$ cat src/rtl/uart_tx_if.sv
// Parallel-word handshake between a producer and the UART transmitter.
// A transfer happens on any cycle where i_data_valid && o_ready.
interface uart_tx_if #(
  parameter int WIDTH = 8
);
  logic [WIDTH-1:0] i_data;
  logic             i_data_valid;
  logic             o_ready;

  modport master (output i_data, output i_data_valid, input o_ready);
  modport slave  (input i_data, input i_data_valid, output o_ready);
endinterface

$ cat src/rtl/uart_tx.sv
// UART transmitter: start bit, WIDTH data bits MSB-first, stop bit, DIVISOR clks per bit.
// A one-word holding register lets the next frame start right after the current stop bit.
module uart_tx #(
  parameter int WIDTH   = 8,
  parameter int DIVISOR = 100
) (
  input  logic      clk,
  input  logic      i_reset,
  uart_tx_if.slave  bus,
  output logic      o_tx,
  output logic      o_busy
);
  localparam int BAUD_W = (DIVISOR > 1) ? $clog2(DIVISOR) : 1;
  localparam int BIT_W  = $clog2(WIDTH) + 1;
  localparam logic [BAUD_W-1:0] BAUD_LAST = BAUD_W'(DIVISOR - 1);
  localparam logic [BIT_W-1:0]  BIT_LAST  = BIT_W'(WIDTH - 1);

  typedef enum logic [1:0] {S_IDLE, S_START, S_DATA, S_STOP} state_t;

  state_t            state_q, state_d;
  logic [WIDTH-1:0]  shift_q, shift_d;
  logic [WIDTH-1:0]  hold_q, hold_d;
  logic              hold_full_q, hold_full_d;
  logic              ready_q;
  logic [BAUD_W-1:0] baud_q, baud_d;
  logic [BIT_W-1:0]  bit_q, bit_d;

  logic handshake;
  logic rollover;
  logic load_point;

  assign handshake  = bus.i_data_valid && ready_q;
  assign rollover   = (baud_q == BAUD_LAST);
  // A new frame may begin from IDLE or on the final cycle of a stop bit.
  assign load_point = (state_q == S_IDLE) || ((state_q == S_STOP) && rollover);
  assign bus.o_ready = ready_q;

  always_ff @(posedge clk) begin
    if (i_reset) begin
      state_q <= S_IDLE;
    end else begin
      state_q <= state_d;
    end
  end

  always_ff @(posedge clk) begin
    if (i_reset) begin
      hold_q      <= '0;
      hold_full_q <= 1'b0;
      ready_q     <= 1'b1;
      baud_q      <= '0;
      bit_q       <= '0;
    end else begin
      hold_q      <= hold_d;
      hold_full_q <= hold_full_d;
      ready_q     <= ~hold_full_d;
      baud_q      <= baud_d;
      bit_q       <= bit_d;
    end
  end

  always_ff @(posedge clk) begin
    shift_q <= shift_d;
  end

  always_comb begin
    state_d     = state_q;
    shift_d     = shift_q;
    hold_d      = hold_q;
    hold_full_d = hold_full_q;
    baud_d      = baud_q;
    bit_d       = bit_q;

    if (state_q != S_IDLE) begin
      baud_d = rollover ? '0 : baud_q + 1'b1;
    end

    case (state_q)
      S_START: begin
        if (rollover) begin
          state_d = S_DATA;
          bit_d   = '0;
        end
      end
      S_DATA: begin
        if (rollover) begin
          shift_d = shift_q << 1;
          bit_d   = bit_q + 1'b1;
          if (bit_q == BIT_LAST) begin
            state_d = S_STOP;
          end
        end
      end
      S_STOP: begin
        if (rollover) begin
          state_d = S_IDLE;
        end
      end
      default: ;
    endcase

    // A pending word has priority; otherwise a same-cycle handshake bypasses the holding register.
    if (load_point && hold_full_q) begin
      shift_d     = hold_q;
      hold_full_d = 1'b0;
      baud_d      = '0;
      state_d     = S_START;
    end else if (load_point && handshake) begin
      shift_d = bus.i_data;
      baud_d  = '0;
      state_d = S_START;
    end else if (handshake) begin
      hold_d      = bus.i_data;
      hold_full_d = 1'b1;
    end
  end

  always_comb begin
    o_tx   = 1'b1;
    o_busy = (state_q != S_IDLE);
    case (state_q)
      S_START: o_tx = 1'b0;
      S_DATA:  o_tx = shift_q[WIDTH-1];
      default: o_tx = 1'b1;
    endcase
  end
endmodule
$ cat src/flat_wrapper.sv
// flat-port wrapper written by rule: the top's interface ports become plain ports
module uart_tx_flat 
#(
  parameter int WIDTH   = 8,
  parameter int DIVISOR = 100
)
  (clk, i_reset, o_tx, o_busy, bus_i_data, bus_i_data_valid, bus_o_ready);
  uart_tx_if #(.WIDTH(WIDTH)) bus_i ();
  input  logic clk;
  input  logic i_reset;
  output logic o_tx;
  output logic o_busy;
  input wire logic [$bits(bus_i.i_data)-1:0] bus_i_data;
  input wire logic [$bits(bus_i.i_data_valid)-1:0] bus_i_data_valid;
  output wire logic [$bits(bus_i.o_ready)-1:0] bus_o_ready;
  assign bus_i.i_data = bus_i_data;
  assign bus_i.i_data_valid = bus_i_data_valid;
  assign bus_o_ready = bus_i.o_ready;
  uart_tx #(.WIDTH(WIDTH), .DIVISOR(DIVISOR)) u_core (.clk(clk), .i_reset(i_reset), .bus(bus_i), .o_tx(o_tx), .o_busy(o_busy));
endmodule
$ cat config.mk
export PLATFORM = ihp-sg13g2
export DESIGN_NAME = uart_tx_flat
export DESIGN_NICKNAME = d
export VERILOG_FILES = /design/src/rtl/uart_tx_if.sv /design/src/rtl/uart_tx.sv /design/src/flat_wrapper.sv
export SDC_FILE = /design/constraint.sdc
export NUM_CORES = 1
export LEC_CHECK = 0
export BUFFER_PORTS_ARGS = -buffer_cell sg13g2_buf_2
export CORE_MARGIN = 22
export CORE_UTILIZATION = 38
export DETAILED_ROUTE_END_ITERATION = 12
export HOLD_SLACK_MARGIN = 0.15
export PLACE_DENSITY = 0.62
export SLEW_MARGIN = 20
export SYNTH_ARGS = -nofsm -noshare
export SYNTH_HDL_FRONTEND = slang
export SYNTH_SLANG_ARGS = --single-unit
$ cat constraint.sdc
create_clock -name clk -period 1.1 [get_ports clk]
set_input_delay 0.22 -clock clk [delete_from_list [all_inputs] [get_ports clk]]
set_output_delay 0.22 -clock clk [all_outputs]
set_load 0.005 [all_outputs]
$ cat ihp-sg13g2_excerpts/config.mk
# Excerpt of ihp-sg13g2/config.mk
# The design's config.mk overrides what is set with ?=.
export DONT_USE_CELLS += \
sg13g2_lgcp_1 \
sg13g2_sighold \
sg13g2_slgcp_1 \
sg13g2_dfrbp_2
export MIN_ROUTING_LAYER    ?= Metal2
export MAX_ROUTING_LAYER    ?= Metal5
$ cat ihp-sg13g2_excerpts/tech.lef
# Excerpt of ihp-sg13g2/lef/sg13g2_tech.lef
LAYER Metal2
  TYPE ROUTING ;
  DIRECTION VERTICAL ;
  PITCH 0.48 ;
  WIDTH 0.20 ;
END Metal2
LAYER Metal3
  TYPE ROUTING ;
  DIRECTION HORIZONTAL ;
  PITCH 0.42 ;
  WIDTH 0.20 ;
END Metal3
LAYER Metal4
  TYPE ROUTING ;
  DIRECTION VERTICAL ;
  PITCH 0.48 ;
  WIDTH 0.20 ;
END Metal4
LAYER Metal5
  TYPE ROUTING ;
  DIRECTION HORIZONTAL ;
  PITCH 0.42 ;
  WIDTH 0.20 ;
END Metal5
# Excerpt of ihp-sg13g2/lef/sg13g2_stdcell.lef
SITE CoreSite
  CLASS CORE ;
  SIZE 0.48 BY 3.78 ;
END CoreSite
$ cat ihp-sg13g2_excerpts/setRC.tcl
# Excerpt of ihp-sg13g2/setRC.tcl
# Resistance in kohm and capacitance in pF, per um of wire. Final timing uses extracted values instead.
set_layer_rc -layer Metal2 -resistance 2.53519E-03 -capacitance 1.69121E-04
set_layer_rc -layer Metal3 -resistance 1.54329E-03 -capacitance 1.82832E-04
set_layer_rc -layer Metal4 -resistance 6.31424E-04 -capacitance 1.66454E-04
set_layer_rc -layer Metal5 -resistance 6.84051E-04 -capacitance 8.57431E-05
set_wire_rc -signal -resistance 2.07259E-03 -capacitance 1.73072E-04
set_wire_rc -clock -resistance 2.48603E-03 -capacitance 1.44812E-04
$ cat ihp-sg13g2_excerpts/cells.lib
/* Excerpt of the cell library that the flow read, with its values unchanged. It holds, for a
   selection of cell families, the type with the most total area after synthesis of run 1. Some
   cells of the worst setup path after synthesis of run 1 are included. Some of that path's arcs
   have their delay table, with only the index points near the path's slews and loads. The other
   tables are samples, cut to their first index points. Everything else is left out. */
/* ihp-sg13g2/lib/sg13g2_stdcell_typ_1p20V_25C.lib */
library (sg13g2_stdcell_typ_1p20V_25C) {
  delay_model : table_lookup;
  capacitive_load_unit (1,pf);
  leakage_power_unit : "1pW";
  time_unit : "1ns";
  voltage_unit : "1V";
  nom_temperature : 25;
  nom_voltage : 1.2;
  operating_conditions (sg13g2_stdcell_typ_1p20V_25C) {
    process : 1;
    temperature : 25;
    voltage : 1.2;
  }
  power_lut_template (POWER_7x7ds1) {
    variable_1 : input_transition_time;
    variable_2 : total_output_net_capacitance;
  }
  lu_table_template (TIMING_DELAY_7x7ds1) {
    variable_1 : input_net_transition;
    variable_2 : total_output_net_capacitance;
  }
  power_lut_template (passive_POWER_7x1ds1) {
    variable_1 : input_transition_time;
  }
  cell (sg13g2_dfrbpq_1) {
    area : 48.9888;
    cell_leakage_power : 510.516;
    pin (Q) {
      direction : "output";
      function : "IQ";
      max_capacitance : 0.3;
      timing () {
        related_pin : "CLK";
        timing_sense : non_unate;
        timing_type : rising_edge;
        cell_fall (TIMING_DELAY_7x7ds1) {
          index_1 ("0.0186, 0.0966");
          index_2 ("0.001, 0.0234");
          values ( \
            "0.154285, 0.209118", \
            "0.191894, 0.246853" \
          );
        }
      }
    }
    pin (CLK) {
      direction : "input";
      capacitance : 0.00276968;
      rise_capacitance : 0.00296935;
      fall_capacitance : 0.00253673;
      internal_power () {
        rise_power (passive_POWER_7x1ds1) {
          index_1 ("0.0186, 0.0966");
          values ( \
            "0.0110468, 0.0106605" \
          );
        }
      }
    }
    pin (D) {
      direction : "input";
      capacitance : 0.00141962;
      rise_capacitance : 0.00140953;
      fall_capacitance : 0.00142972;
    }
    pin (RESET_B) {
      direction : "input";
      capacitance : 0.00508666;
      rise_capacitance : 0.00509659;
      fall_capacitance : 0.00507838;
    }
    ff (IQ,IQN) {
      clear : "RESET_B'";
      clocked_on : "CLK";
      next_state : "D";
    }
  }
  cell (sg13g2_nand2_1) {
    area : 7.2576;
    cell_leakage_power : 81.2456;
    pin (Y) {
      direction : "output";
      function : "!(A*B)";
      max_capacitance : 0.3;
    }
    pin (A) {
      direction : "input";
      capacitance : 0.00288593;
      rise_capacitance : 0.00292764;
      fall_capacitance : 0.00284422;
    }
    pin (B) {
      direction : "input";
      capacitance : 0.00297812;
      rise_capacitance : 0.00309603;
      fall_capacitance : 0.0028602;
    }
  }
  cell (sg13g2_nand2b_2) {
    area : 14.5152;
    pin (Y) {
      direction : "output";
      function : "!(!A_N*B)";
      max_capacitance : 0.6;
      timing () {
        related_pin : "A_N";
        timing_sense : positive_unate;
        timing_type : combinational;
        cell_fall (TIMING_DELAY_7x7ds1) {
          index_1 ("0.0186, 0.0966, 0.174");
          index_2 ("0.001, 0.0468");
          values ( \
            "0.0842136, 0.188233", \
            "0.122387, 0.226631", \
            "0.148539, 0.254066" \
          );
        }
      }
    }
    pin (A_N) {
      direction : "input";
      capacitance : 0.00219968;
      rise_capacitance : 0.00223209;
      fall_capacitance : 0.00216728;
    }
    pin (B) {
      direction : "input";
      capacitance : 0.00561566;
      rise_capacitance : 0.00570838;
      fall_capacitance : 0.00552294;
    }
  }
  cell (sg13g2_nand4_1) {
    area : 10.8864;
    pin (Y) {
      direction : "output";
      function : "!(A*B*C*D)";
      max_capacitance : 0.3;
      timing () {
        related_pin : "D";
        timing_sense : negative_unate;
        timing_type : combinational;
        cell_fall (TIMING_DELAY_7x7ds1) {
          index_1 ("0.174, 0.3294");
          index_2 ("0.001, 0.0234");
          values ( \
            "0.1265, 0.313436", \
            "0.15249, 0.354015" \
          );
        }
      }
    }
    pin (A) {
      direction : "input";
      capacitance : 0.00287103;
      rise_capacitance : 0.00290247;
      fall_capacitance : 0.00283958;
    }
    pin (B) {
      direction : "input";
      capacitance : 0.00301034;
      rise_capacitance : 0.00310698;
      fall_capacitance : 0.00291369;
    }
    pin (C) {
      direction : "input";
      capacitance : 0.00302907;
      rise_capacitance : 0.00313842;
      fall_capacitance : 0.00291972;
    }
    pin (D) {
      direction : "input";
      capacitance : 0.00299934;
      rise_capacitance : 0.00312127;
      fall_capacitance : 0.00287742;
    }
  }
  cell (sg13g2_nor2_1) {
    area : 7.2576;
    cell_leakage_power : 82.9235;
    pin (Y) {
      direction : "output";
      function : "!(A+B)";
      max_capacitance : 0.3;
      internal_power () {
        related_pin : "B";
        rise_power (POWER_7x7ds1) {
          index_1 ("0.0186, 0.0966");
          index_2 ("0.001, 0.0234");
          values ( \
            "0.00214703, 0.00254861", \
            "0.00206685, 0.00230515" \
          );
        }
      }
    }
    pin (A) {
      direction : "input";
      capacitance : 0.00304068;
      rise_capacitance : 0.00301218;
      fall_capacitance : 0.00306918;
    }
    pin (B) {
      direction : "input";
      capacitance : 0.00291906;
      rise_capacitance : 0.00299277;
      fall_capacitance : 0.00284534;
    }
  }
  cell (sg13g2_nor4_1) {
    area : 10.8864;
    pin (Y) {
      direction : "output";
      function : "!(A+B+C+D)";
      max_capacitance : 0.3;
      timing () {
        related_pin : "C";
        timing_sense : negative_unate;
        timing_type : combinational;
        cell_fall (TIMING_DELAY_7x7ds1) {
          index_1 ("0.0186, 0.0966, 0.174");
          index_2 ("0.001, 0.0234");
          values ( \
            "0.0292068, 0.0805655", \
            "0.0591846, 0.127837", \
            "0.0762581, 0.164032" \
          );
        }
      }
    }
    pin (A) {
      direction : "input";
      capacitance : 0.00298675;
      rise_capacitance : 0.0029524;
      fall_capacitance : 0.00302109;
    }
    pin (B) {
      direction : "input";
      capacitance : 0.003003;
      rise_capacitance : 0.00299387;
      fall_capacitance : 0.00301212;
    }
    pin (C) {
      direction : "input";
      capacitance : 0.00297233;
      rise_capacitance : 0.00298617;
      fall_capacitance : 0.00295848;
    }
    pin (D) {
      direction : "input";
      capacitance : 0.00283259;
      rise_capacitance : 0.00292446;
      fall_capacitance : 0.00274073;
    }
  }
  cell (sg13g2_nor4_2) {
    area : 21.7728;
    pin (Y) {
      direction : "output";
      function : "!(A+B+C+D)";
      max_capacitance : 0.6;
      timing () {
        related_pin : "C";
        timing_sense : negative_unate;
        timing_type : combinational;
        cell_rise (TIMING_DELAY_7x7ds1) {
          index_1 ("0.0186, 0.0966, 0.174");
          index_2 ("0.001, 0.0468, 0.078");
          values ( \
            "0.0914896, 0.366506, 0.550948", \
            "0.115165, 0.392629, 0.577629", \
            "0.13108, 0.416917, 0.602156" \
          );
        }
      }
    }
    pin (A) {
      direction : "input";
      capacitance : 0.00575888;
      rise_capacitance : 0.00569235;
      fall_capacitance : 0.0058254;
    }
    pin (B) {
      direction : "input";
      capacitance : 0.00571716;
      rise_capacitance : 0.00569981;
      fall_capacitance : 0.0057345;
    }
    pin (C) {
      direction : "input";
      capacitance : 0.00567206;
      rise_capacitance : 0.00570015;
      fall_capacitance : 0.00564397;
    }
    pin (D) {
      direction : "input";
      capacitance : 0.00553397;
      rise_capacitance : 0.00571868;
      fall_capacitance : 0.00534926;
    }
  }
  cell (sg13g2_o21ai_1) {
    area : 9.072;
    cell_leakage_power : 126.64;
    pin (Y) {
      direction : "output";
      function : "!((A1+A2)*B1)";
      max_capacitance : 0.3;
      timing () {
        related_pin : "A1";
        timing_sense : negative_unate;
        timing_type : combinational;
        cell_rise (TIMING_DELAY_7x7ds1) {
          index_1 ("0.0186, 0.0966");
          index_2 ("0.001, 0.0234");
          values ( \
            "0.0668415, 0.223627", \
            "0.0953483, 0.256032" \
          );
        }
      }
    }
    pin (A1) {
      direction : "input";
      capacitance : 0.00337155;
      rise_capacitance : 0.00346418;
      fall_capacitance : 0.00327892;
    }
    pin (A2) {
      direction : "input";
      capacitance : 0.0033406;
      rise_capacitance : 0.00352754;
      fall_capacitance : 0.00315366;
    }
    pin (B1) {
      direction : "input";
      capacitance : 0.00320963;
      rise_capacitance : 0.00329962;
      fall_capacitance : 0.00311964;
    }
  }
}
* Word-level counts from Yosys, hierarchy flattened
Index checks and enable logic that the tools add are counted.
Storage, ports and cells: logic and storage cells 63, bits of input ports 11, output and inout bits 3, register bits 31
Cells by class: bitwise gates (word level) 3, equality and inequality tests 13, mux-type cells 19, add/subtract/negate cells 2, reduce and logical (&&, ||, !) cells 18
Operators with widths (count):
- $mux W8 | 4
- $ne A4 B1 Y1 const B | 3
- $reduce_and A5 Y1 | 2
- $reduce_bool A3 Y1 | 3
- $mux W2 | 4
- $mux W4 | 2
- $ne A2 B1 Y1 const B | 4
- $pmux W4 S2 | 1
- $add A7 B1 Y7 const B | 1
- $eq A7 B7 Y1 const B | 1
- $mux W7 | 1
- $pmux W2 S3 | 1
- $reduce_and A3 Y1 | 2
- $mux W1 | 5
- $reduce_bool A5 Y1 | 1
- $add A4 B1 Y4 const B | 1
- $eq A2 B2 Y1 const B | 2
- $eq A4 B3 Y1 const B | 1
- $logic_and A1 B1 Y1 | 4
- $ne A4 B3 Y1 const B | 1
- $reduce_bool A2 Y1 | 2
- $not A1 Y1 | 3
- $reduce_or A3 Y1 | 1
- $eq A2 B1 Y1 const B | 1
- 4 further kinds | 4

* Depth between registers and ports, before layout
Gate-level depths: netlist of run 1.
depth after elaboration 7, depth in mapped cells 8, mapped depth without buffers 6

* Least setup slack after synthesis of run 1
OpenSTA, ideal clock, no wires.
path kind register to register, from register u_core.baud_q[2], to register u_core.shift_q[1], path buffers 0, setup time 0.127 ns, slack -0.115 ns, arrival 1.088 ns, cell stages (with the launch flop) 7, data required time 0.973 ns, period minus slack after synthesis 1.215 ns, path through dfrbpq_1 -> nand2b_2 -> nor4_2 -> nand4_1 -> nor2_1 -> nor4_1 -> o21ai_1
Between the ends: longest elaborated chain between the ends 6, elaborated cells on any way between the ends 10, those cells by class 1 x eq/ne; 2 x mux; 7 x reduce/logical
RTL lines:
- from (decl) | line uart_tx.sv:25 | logic [BAUD_W-1:0] baud_q, baud_d;
- from (signal assigned) | line uart_tx.sv:57 | baud_q <= baud_d;
- $eq A7 B7 Y1 * | line uart_tx.sv:33 | assign rollover = (baud_q == BAUD_LAST);
- $logic_and A1 B1 Y1 | line uart_tx.sv:35 | assign load_point = (state_q == S_IDLE) || ((state_q == S_STOP) && rollover);
- $logic_or A1 B1 Y1 | line uart_tx.sv:35
- $logic_and A1 B1 Y1 (on tied branches) | line uart_tx.sv:108, uart_tx.sv:103
- $reduce_bool A3 Y1 (no line) / $mux W8 (equally long branches)
- $reduce_and A2 Y1 (no line) / $mux W8 (equally long branches)
- to (signal assigned) | line uart_tx.sv:63 | shift_q <= shift_d;
- to (decl) | line uart_tx.sv:21 | logic [WIDTH-1:0] shift_q, shift_d;
Mark *: on every way between the ends. The rest lies on a longest branch, timed or not. A chain may end at the register's enable or synchronous reset.

* Final worst setup path of run 1
from register u_core.baud_q[2], to register u_core.shift_q[7]
Same word-level chain as after synthesis.

* The excerpt's cells in the synthesized netlist of run 1
Cells by type:
- dfrbpq_1 | count 31, area 1518.7 µm²
- nor2_1 | count 34, area 246.8 µm²
- o21ai_1 | count 26, area 235.9 µm²
- nand2_1 | count 32, area 232.2 µm²
- nor4_1 | count 7, area 76.2 µm²
- nor4_2 | count 2, area 43.5 µm²
- nand2b_2 | count 2, area 29.0 µm²
- nand4_1 | count 1, area 10.9 µm²
- types not in the excerpt (21) | count 101, area 959.4 µm²
- all cells | count 236, area 3352.6 µm²

* Slew, load and delay along the worst setup path after synthesis of run 1
OpenSTA, ideal clock, no wires.
Start of the path: path kind register to register, clock arrival at the launching flip-flop 0.0000 ns
Arcs:
- dfrbpq_1 | timing arc CLK->Q, transitions rise->fall, input transition 0.0000 ns, fanout 5, output load 0.0129 pF, cell delay 0.1744 ns
- nand2b_2 | timing arc A_N->Y, transitions fall->fall, input transition 0.0485 ns, fanout 3, output load 0.0138 pF, cell delay 0.1279 ns
- nor4_2 | timing arc C->Y, transitions fall->rise, input transition 0.0593 ns, fanout 9, output load 0.0277 pF, cell delay 0.2652 ns
- nand4_1 | timing arc D->Y, transitions rise->fall, input transition 0.2905 ns, fanout 6, output load 0.0171 pF, cell delay 0.2880 ns
- nor2_1 | timing arc B->Y, transitions fall->rise, input transition 0.2318 ns, fanout 1, output load 0.0030 pF, cell delay 0.0930 ns
- nor4_1 | timing arc C->Y, transitions rise->fall, input transition 0.0790 ns, fanout 1, output load 0.0033 pF, cell delay 0.0590 ns
- o21ai_1 | timing arc A1->Y, transitions fall->rise, input transition 0.0485 ns, fanout 1, output load 0.0014 pF, cell delay 0.0807 ns
At the end point: arrival 1.0881 ns, data required time 0.9728 ns, slack -0.1153 ns

==> run summary, run 1 <==
peak fanout along the critical path - 7
Avg Cell Area, Syn - 14.2 sq um
Syn Inst Count - 236
Min-Delay Path Class - in -> reg
initial core utilization - 39.5%
Final Hold Vio Count - 0
simple-gate share of the synthesized area - 29.1%
Tapcells - 0
sequential-to-total area share from yosys stat - 45.3%
first-pass GRT wire length - 10900 um
die span in x - 138 um
fin. max-slew vios - 0
max-fanout violation count - 0
Metal3 Resource Use GR - 7.96%
post-synth cell types - 29
diode count - 0
YS warnings - 1
data arrival time of the critical path - 1.29 ns
fin util - 54.0%
DP Wirelength - 4950 um
busiest grt layer - Metal2
Clock transition at path regs - 0.04 ns
final worst setup slack - -0.102 ns
clock latency at the later pin of the worst-skew pair - 0.22 ns
largest net degree at the start of global routing - 9
Routed Antenna Nets - 0
Final min period - 1.20 ns
Finished Layout Cells - 337
Worst-Margin Slew - 0.219 ns
final worst-path cycle share - 109%
DP Worst Slack - -0.135 ns
initial DRC count - 120
Core Box Area - 8490 sq um
Critical Path Start - u_core.baud_q[2]
flop2flop setup slack - -0.10 ns
Layout fillers - 492
XOR/XNOR Fraction of Synth Area - 3.03%
DR vias - 1797
average wire per standard cell - 20.0 um
Crit Path Category - reg -> reg
DRT Wirelength - 6740 um
All-Layer GR Usage - 5.10%
Ports - 14
Root Buffer - buf_4
Design Power - 2.74 mW
largest family of logic cells by synthesized area - simple AND/OR/NAND/NOR gates
dpl cells - 307
vias in the first global route - 1854
Max stage delay on crit path - 0.24 ns
Max IR drop VDD - 0.00936 V
P_leak - 266 nW
mean number of vias per cell - 5.33
# setup viols final - 25
failing checks - setup timing
Nets - 343
worst setup path endpoint - u_core.shift_q[7]
row count - 24
die footprint - 19000 sq um
RSZ-0062 raised after global routing - yes
FF-to-FF path depth - 8
layout cell share with drive strength beyond 1 - 29.1%
CP max stage cell - nor4_2
slew margin rel. - 91.3%
status - finished, violations left
power per cell area - 598 nW/um^2
Synth Register Bits - 31
maximum clock frequency - 832 MHz
capturing point of the worst reg2reg path - u_core.shift_q[7]
CTS Sinks - 31
Layout area overhead - 36.6%
H-tree level count - 3
FF-to-FF Start - u_core.baud_q[2]
max_cap viols - 0
Mapped Area - 3350 sq um
GPL Wtd Cong - 0.480
Worst Skew - 0.00515 ns
CP startpoint kind - flop
mux contribution to synthesized area - 0%
Max Root-Sink Buffers - 2
Placed Area - 3970 sq um
crit path cell chain - nand2b_2 -> nor4_2 -> a21oi_2 -> buf_1 -> nor2b_2 -> buf_8 -> nor4_2 -> o21ai_1
initial antenna violation count - 0
CP endpoint kind - flop
compound-cell area share of the yosys netlist - 17.3%
Metal2 Use GR - 13.1%
Num CTS Buffers - 9
CTS tree - done
detailed-route DRC error count - 0
Die Y - 138 um
WP data required - 1.19 ns
design area - 4580 sq um
Critical Path Stages - 8
Worst Path Buf+Inv - 2
crit-path leading delay family - simple AND/OR/NAND/NOR gates
CP dominant cell by count - nor4_2
Metal4 GRT Util - 0%
Congestion Overflow GR - 0
port bufs - 13
drt first pass iters - 4
## stage by stage
step | setup TNS, ns | hold WS [ns]
after floorplan | -0.843 | 0.263
after global placement | -1.42 | 0.288
after detailed placement | -2.00 | 0.289
after CTS | -1.13 | 0.164
after global routing | -3.53 | 0.155
final | -1.84 | 0.175
## how the worst min path moves through the flow
stage	from	endpoint	slack (ns)	cells past startpoint
after detailed placement	u_core.shift_q[1]	u_core.shift_q[1]	0.29	2
after global routing	i_reset	u_core.bit_q[3]	0.16	2
after CTS	bus_i_data[3]	u_core.hold_q[3]	0.16	3
after global placement	u_core.shift_q[3]	u_core.shift_q[3]	0.29	2
after floorplan	u_core.shift_q[7]	u_core.shift_q[7]	0.26	2
final	i_reset	u_core.bit_q[3]	0.18	2
## state kept, by name, summed over array words and instances (netlist names)
signal	flops
u_core.bus.o_ready	1
u_core.hold_full_q	1
u_core.bit_q	4
u_core.shift_q	8
u_core.baud_q	7
u_core.hold_q	8
u_core.state_q	2
## cell usage after synthesis
master	instances	area share, %
nor2_1	34	7.4
nand2_1	32	6.9
dfrbpq_1	31	45
o21ai_1	26	7.0
inv_1	15	2.4
a21oi_1	14	3.8
buf_1	11	2.4
a22oi_1	10	3.2
nor2b_1	10	2.7
nor4_1	7	2.3
nand3_1	5	1.4
nor3_1	5	1.4
xor2_1	5	2.2
a21o_1	4	1.5
and2_1	4	1.1
a221oi_1	3	1.3
nand2b_1	3	0.81
and3_1	2	0.76
nand2b_2	2	0.87
nor4_2	2	1.3
or4_1	2	0.87
xnor2_1	2	0.87
a21oi_2	1	0.43
buf_2	1	0.27
nand2_2	1	0.32
nand3b_1	1	0.38
nand4_1	1	0.32
nor2b_2	1	0.38
tiehi	1	0.22
## report_power, final
| group | switching (mW) | internal [mW] |
|---|---|---|
| registers | 0.0504 | 1.66 |
| clock network | 0.287 | 0.363 |
| logic | 0.197 | 0.180 |
| total | 0.534 | 2.20 |
## worst reg2reg max path, stage by stage, from the launching register on
cell	delay (ns)
dfrbpq_2	0.18
nand2b_2	0.12
nor4_2	0.24
a21oi_2	0.15
buf_1	0.10
nor2b_2	0.06
buf_8	0.09
nor4_2	0.05
o21ai_1	0.09
## layer usage
layer	vias to the layer above	wire length (um)
Metal1	997	-
Metal2	773	3680
Metal3	27	2940
Metal4	0	118
Metal5	-	0
## cell usage in the layout, fill, tap and decap left out, types with 2 or more instances in the layout
cell,count
buf_1,41
tiehi,31
nor2_1,27
o21ai_1,26
dfrbpq_1,26
nand2_2,19
buf_2,19
inv_1,14
nand2_1,14
buf_4,14
a21oi_2,10
a22oi_1,10
nor2b_1,9
nor4_2,8
nor2_2,7
buf_8,7
nand3_1,5
xor2_1,5
a21oi_1,5
dfrbpq_2,5
nor3_1,4
and2_1,3
nand2b_1,3
a21o_1,3
a221oi_1,3
inv_4,2
nor2b_2,2
nand2b_2,2
and3_1,2
or4_1,2
xnor2_1,2
## repair_timing
action	4_1_cts	5_1_grt
endpoints found under the setup margin	26	30
hold buffers	0	1
hold endpoints to repair	0	1
setup buffers	4	10
pin swaps	25	25
gates resized for setup	45	21
## cells by family after synthesis
kind of cell,count (synthesis)
buffers and inverters,27
other,1
and+or+nand+nor,112
DFF,31
xor gates and xnor gates,7
AOI/OAI and AO/OA,58
## final cells by class
cell class                      instances  area [sq um]  area share (%)
Multi-Input combinational cell        177          1880            41.0
Tie cell                               31           225            4.91
Inverter                               15          92.5            2.02
Clock inverter                          1          5.44           0.119
Clock buffer                           15           174            3.80
Sequential cell                        31          1530            33.3
Timing Repair Buffer                   67           680            14.9
No activity file was read; power rests on OpenSTA's default activity.
==> run 2, diff against run 1 <==
--- a/config.mk
+++ b/config.mk
@@ -7,7 +7,9 @@
 export LEC_CHECK = 0
 export BUFFER_PORTS_ARGS = -buffer_cell sg13g2_buf_2
+export CAP_MARGIN = 20
 export CORE_MARGIN = 22
 export CORE_UTILIZATION = 38
 export DETAILED_ROUTE_END_ITERATION = 12
+export GPL_TIMING_DRIVEN = 0
 export HOLD_SLACK_MARGIN = 0.15
 export PLACE_DENSITY = 0.62
==> constraint.sdc (replaced) <==
create_clock -name clk -period 1.1 [get_ports clk]
set_input_delay 0.165 -clock clk [delete_from_list [all_inputs] [get_ports clk]]
set_output_delay 0.165 -clock clk [all_outputs]
set_load 0.005 [all_outputs]
==> run summary, run 2 (same netlist as run 1, synthesis figures left out) <==
status - finished, violations left
failing checks - setup timing
Worst-Margin Slew - 0.200 ns (-0.0185 ns)
Max IR drop VDD - 0.00492 V (-48%)
Layout fillers - 469 (-4.7%)
DR vias - 1883 (+4.8%)
max_cap viols - 0 (unchanged)
peak fanout along the critical path - 6 (-1)
Final min period - 1.24 ns (+0.0368 ns)
dpl cells - 287 (-6.5%)
GPL Wtd Cong - 0.488 (+1.7%)
Core Box Area - 8490 sq um (unchanged)
fin. max-slew vios - 0 (unchanged)
FF-to-FF path depth - 6 (-2)
CP endpoint kind - flop
final worst-path cycle share - 113% (+3.3 points)
Max Root-Sink Buffers - 2 (unchanged)
port bufs - 13 (unchanged)
DR WL Metal4 - 292 um (+150%)
diode count - 0 (unchanged)
power per cell area - 582 nW/um^2 (-2.7%)
data arrival time of the critical path - 1.35 ns (+0.06 ns)
# setup viols final - 28 (+12%)
Largest regs - u_core.hold_q: 8 flops, u_core.shift_q: 8 flops, u_core.baud_q: 7 flops
Root Buffer - buf_4
max-fanout violation count - 0 (unchanged)
initial antenna violation count - 0 (unchanged)
Final Hold Vio Count - 0 (unchanged)
Finished Layout Cells - 342 (+1.5%)
H-tree level count - 3 (unchanged)
clock latency at the later pin of the worst-skew pair - 0.23 ns (about the same)
Ports - 14 (unchanged)
WP data required - 1.21 ns (+0.02 ns)
setup TNS - -2.67 ns (-0.825 ns)
CTS Sinks - 31 (unchanged)
Num CTS Buffers - 9 (unchanged)
Tapcells - 0 (unchanged)
Worst Skew - 0.00420 ns (-0.000945 ns)
slew margin rel. - 92.0% (+0.74 points)
largest net degree at the start of global routing - 9 (unchanged)
DP Wirelength - 4720 um (-4.7%)
die footprint - 19000 sq um (unchanged)
commonest cells after routing, fill and taps aside - 36 x buf_1, 31 x tiehi, 26 x o21ai_1
vias in the first global route - 1862 (+0.43%)
P_leak - 263 nW (-1.1%)
Routed Antenna Nets - 0 (unchanged)
CP startpoint kind - flop
Crit Path Category - reg -> reg
Nets - 349 (+1.7%)
Die Y - 138 um (unchanged)
All-Layer GR Usage - 5.27% (+0.17 points)
CTS tree - done
hold depth - 4 (+2)
initial core utilization - 39.5% (unchanged)
Min-Delay Path Class - in -> reg
final worst setup slack - -0.138 ns (-0.0368 ns)
mean number of vias per cell - 5.51 (+3.3%)
DRT Wirelength - 7310 um (+8.5%)
Layout area overhead - 42.5%
die span in x - 138 um (unchanged)
maximum clock frequency - 808 MHz (-3.0%)
Clock transition at path regs - 0.04 ns (about the same)
DP Worst Slack - -0.565 ns (-0.430 ns)
commonest non-fill, non-tap cell in the layout - buf_1
Metal2 wire length - 3900 um (+6.1%)
Congestion Overflow GR - 0 (unchanged)
row count - 24 (unchanged)
layout cell share with drive strength beyond 1 - 28.1% (-1.0 points)
detailed-route DRC error count - 0 (unchanged)
average wire per standard cell - 21.4 um (+6.9%)
first-pass GRT wire length - 11200 um (+2.6%)
RSZ-0062 raised after global routing - yes
initial DRC count - 83 (-31%)
drt first pass iters - 4 (unchanged)
Metal3 wire length - 3120 um (+5.9%)
==> run 2: changes by cell type in the layout (fill, tap and decap cells not counted), sizes merged <==
cell	previous run	this run
buf	81	78
dlygate4sd3	1	9
==> run 2: report_power, final <==
group,switching (mW),internal [mW]
clock,0.303,0.353
sequential,0.0478,1.66
combinational,0.207,0.208
==> run 2: worst max-delay path, cell delays in order (launching register included) <==
cell and delay [ns]:
dfrbpq_2 0.19, nand2b_2 0.13, nor4_2 0.22, a21oi_2 0.16
o21ai_1 0.20, buf_4 0.19, nor2_2 0.04
==> run 2: per-stage QoR <==
stage	area [sq um]	hold slack (ns)	total power, mW	util (%)
finish	4780	0.294	2.78	56.3
global route	4780	0.299	2.89	56.3
CTS	4570	0.290	2.77	53.8
detailed placement	3750	0.285	2.01	44.2
global placement	3690	0.278	2.00	43.5
floorplan	3580	0.218	1.92	-
==> run 2: path summary, 6_finish.rpt <==
| check | startpoint | endpoint | slack (ns) |
|---|---|---|---|
| max | u_core.baud_q[2] | u_core.baud_q[1] | -0.14 |
| min reg2reg | u_core.hold_q[0] | u_core.hold_q[0] | 0.29 |
| max reg2reg | u_core.baud_q[2] | u_core.baud_q[1] | -0.14 |
| min | bus_i_data_valid | u_core.hold_full_q | 0.29 |
==> run 2: what timing repair did <==
| item | in CTS | in global routing |
|---|---|---|
| setup endpoints to repair | 32 | 30 |
| pin swaps | 45 | 17 |
| setup buffers | 23 | 15 |
| gates resized for setup | 56 | 24 |
| endpoints found under the hold margin | 9 | 0 |
| hold buffers | 9 | 0 |
==> run 2: cell type report <==
| type | count | area, sq um | area share [%] |
|---|---|---|---|
| sequential | 31 | 1530 | 32.0 |
| inverter | 15 | 99.8 | 2.09 |
| timing repair buffer | 68 | 875 | 18.3 |
| tie | 31 | 225 | 4.71 |
| clock inverter | 1 | 5.44 | 0.114 |
| buffer | 5 | 36.3 | 0.759 |
| clock buffer | 14 | 167 | 3.49 |
| multi-input combinational | 177 | 1840 | 38.5 |
==> run 2: per-layer routing <==
layer,up-vias,GRT usage (%),part of all wire [%]
Metal1,1006,-,-
Metal2,835,13.2,53
Metal3,42,8.28,43
Metal4,0,0.219,4.0
Metal5,-,0,0
==> run 3, diff against run 2 <==
Settings changed: CORE_UTILIZATION 38 to 46, CTS_BUF_LIST set to sg13g2_buf_4, PLACE_DENSITY 0.62 to 0.72.
==> run summary, run 3 (same netlist as run 1, synthesis figures left out) <==
Congestion Overflow GR - 0 (unchanged)
Internal - 2.18 mW (-2.0%)
design area - 4670 sq um (-2.4%)
Worst Path Buf+Inv - 2 (+1)
P_leak - 176 nW (-33%)
FF-to-FF path depth - 8 (+2)
CTS Sinks - 31 (unchanged)
diode count - 0 (unchanged)
power per cell area - 588 nW/um^2 (+1.0%)
initial DRC count - 140 (+69%)
Max IR drop VDD - 0.00436 V (-11%)
initial antenna violation count - 0 (unchanged)
Layout fillers - 364 (-22%)
capturing point of the worst reg2reg path - u_core.shift_q[1]
slew margin rel. - 90.1% (-1.9 points)
All-Layer GR Usage - 6.14% (+0.86 points)
CP startpoint kind - flop
DP Wirelength - 4650 um (-1.5%)
Worst-Margin Slew - 0.249 ns (+0.0487 ns)
detailed-route DRC error count - 0 (unchanged)
GPL Wtd Cong - 0.482 (-1.2%)
Clock transition at path regs - 0.04 ns (about the same)
Placed Area - 3750 sq um (unchanged)
row count - 22 (-8.3%)
drt first pass iters - 4 (unchanged)
crit-path leading delay family - simple AND/OR/NAND/NOR gates
Nets - 347 (-0.57%)
Multi-input gate area - 1870 sq um (+1.3%)
failing checks - setup timing
commonest cells after routing, fill and taps aside - 31 x tiehi, 27 x buf_1, 26 x o21ai_1
Routed Antenna Nets - 0 (unchanged)
final worst-path cycle share - 110% (-2.5 points)
Tapcells - 0 (unchanged)
Crit Path Category - reg -> reg
Seq pwr share - 62.5% (+1.0 points)
Critical Path Start - u_core.baud_q[4]
DRT Wirelength - 7200 um (-1.5%)
final worst setup slack - -0.111 ns (+0.0277 ns)
Ports - 14 (unchanged)
maximum clock frequency - 826 MHz (+2.3%)
Critical Path Stages - 8 (+2)
max_cap viols - 0 (unchanged)
Sw Share - 20.6% (+0.52 points)
Die Y - 129 um (-6.2%)
mean number of vias per cell - 5.67 (+2.9%)
commonest non-fill, non-tap cell in the layout - tiehi
first-pass GRT wire length - 11200 um (+0.13%)
largest net degree at the start of global routing - 9 (unchanged)
port bufs - 13 (unchanged)
CP endpoint kind - flop
worst setup path endpoint - u_core.shift_q[1]
flop2flop setup slack - -0.11 ns (+0.03 ns)
Num CTS Buffers - 9 (unchanged)
Net Switching - 0.564 mW (+1.2%)
max-fanout violation count - 0 (unchanged)
Logic pwr share - 14.7% (-0.2 points)
Finished Layout Cells - 341 (-0.29%)
die span in x - 129 um (-6.2%)
Core Box Area - 7070 sq um (-17%)
die footprint - 16700 sq um (-12%)
Min-Delay Path Class - reg -> reg
average wire per standard cell - 21.1 um (-1.2%)
FF-to-FF Start - u_core.baud_q[4]
layout cell share with drive strength beyond 1 - 29.9% (+1.8 points)
fin. max-slew vios - 0 (unchanged)
Layout area overhead - 39.2%
WP data required - 1.19 ns (-0.02 ns)
crit path cell chain - nand2b_2 -> nor4_2 -> buf_4 -> nand4_1 -> buf_4 -> nor2_2 -> nor4_2 -> o21ai_1
setup TNS - -1.84 ns (+0.831 ns)
DP Worst Slack - -0.410 ns (+0.155 ns)
# setup viols final - 29 (+3.6%)
data arrival time of the critical path - 1.30 ns (-0.05 ns)
Final min period - 1.21 ns (-0.0277 ns)
Max stage delay on crit path - 0.19 ns (-0.03 ns)
CP max stage cell - nor4_2
clock latency at the later pin of the worst-skew pair - 0.22 ns (about the same)
Sequential Area - 1530 sq um (+0.24%)
Final Hold Vio Count - 0 (unchanged)
peak fanout along the critical path - 6 (unchanged)
DR vias - 1932 (+2.6%)
H-tree level count - 3 (unchanged)
dpl cells - 287 (unchanged)
Fin Hold WS - 0.303 ns (+0.00879 ns)
vias in the first global route - 1859 (-0.16%)
Root Buffer - buf_4
Worst Skew - 0.00654 ns (+0.00234 ns)
Max Root-Sink Buffers - 2 (unchanged)
RSZ-0062 raised after global routing - yes
Largest regs - u_core.hold_q: 8 flops, u_core.shift_q: 8 flops, u_core.baud_q: 7 flops
CTS tree - done
clock group share of total power - 22.8% (-0.8 points)
initial core utilization - 47.5% (+8.0 points)
status - finished, violations left
## run 3: how the worst min path moves through the flow
stage                      startpoint                 end  slack [ns]  cells after the start
floorplan                     i_reset    u_core.hold_q[5]        0.22                      1
global placement    u_core.shift_q[7]   u_core.shift_q[7]        0.28                      2
detailed placement  u_core.shift_q[7]   u_core.shift_q[7]        0.28                      2
CTS                 u_core.shift_q[7]   u_core.shift_q[7]        0.29                      2
global route         bus_i_data_valid  u_core.hold_full_q        0.31                      4
finish              u_core.shift_q[7]   u_core.shift_q[7]        0.30                      2
## run 3: cell type report
cell class	count	area share (%)
timing repair buffer	64	15.4
multi-input combinational	177	40.0
sequential	31	32.9
tie	31	4.82
clock inverter	7	0.816
inverter	15	1.83
clock buffer	9	2.80
buffer	7	1.56
## run 3: what timing repair did
item,4_1_cts,5_1_grt
pin swaps,14,40
hold buffers,9,0
gates resized for setup,31,43
setup buffers,26,12
endpoints found under the hold margin,9,0
gates cloned,0,0
endpoints found under the setup margin,31,30
## run 3: power groups by stage
stage | combinational, mW | clock (mW) | sequential (mW)
final | 0.402 | 0.625 | 1.72
after CTS | 0.343 | 0.640 | 1.71
after floorplan | 0.212 | 0 | 1.71
after global placement | 0.275 | 0 | 1.72
after global routing | 0.440 | 0.690 | 1.72
after detailed placement | 0.286 | 0 | 1.73
## run 3: stage by stage
step                power [mW]  util [%]
finish                    2.74      66.1
global placement          2.00      52.3
detailed placement        2.01      53.1
CTS                       2.69      62.2
global route              2.85      66.1
floorplan                 1.92         -
## run 3: worst min-delay path: stages (launching register included)
cell      delay (ns)
dfrbpq_1        0.19
nand2_1         0.04
o21ai_1         0.04
## run 3: per-layer routing
layer	GRT usage (%)	vias up	routed length, um
Metal3	9.29	68	3020
Metal1	-	1000	-
Metal4	0	0	332
Metal5	0	-	0
Metal2	16.1	864	3850
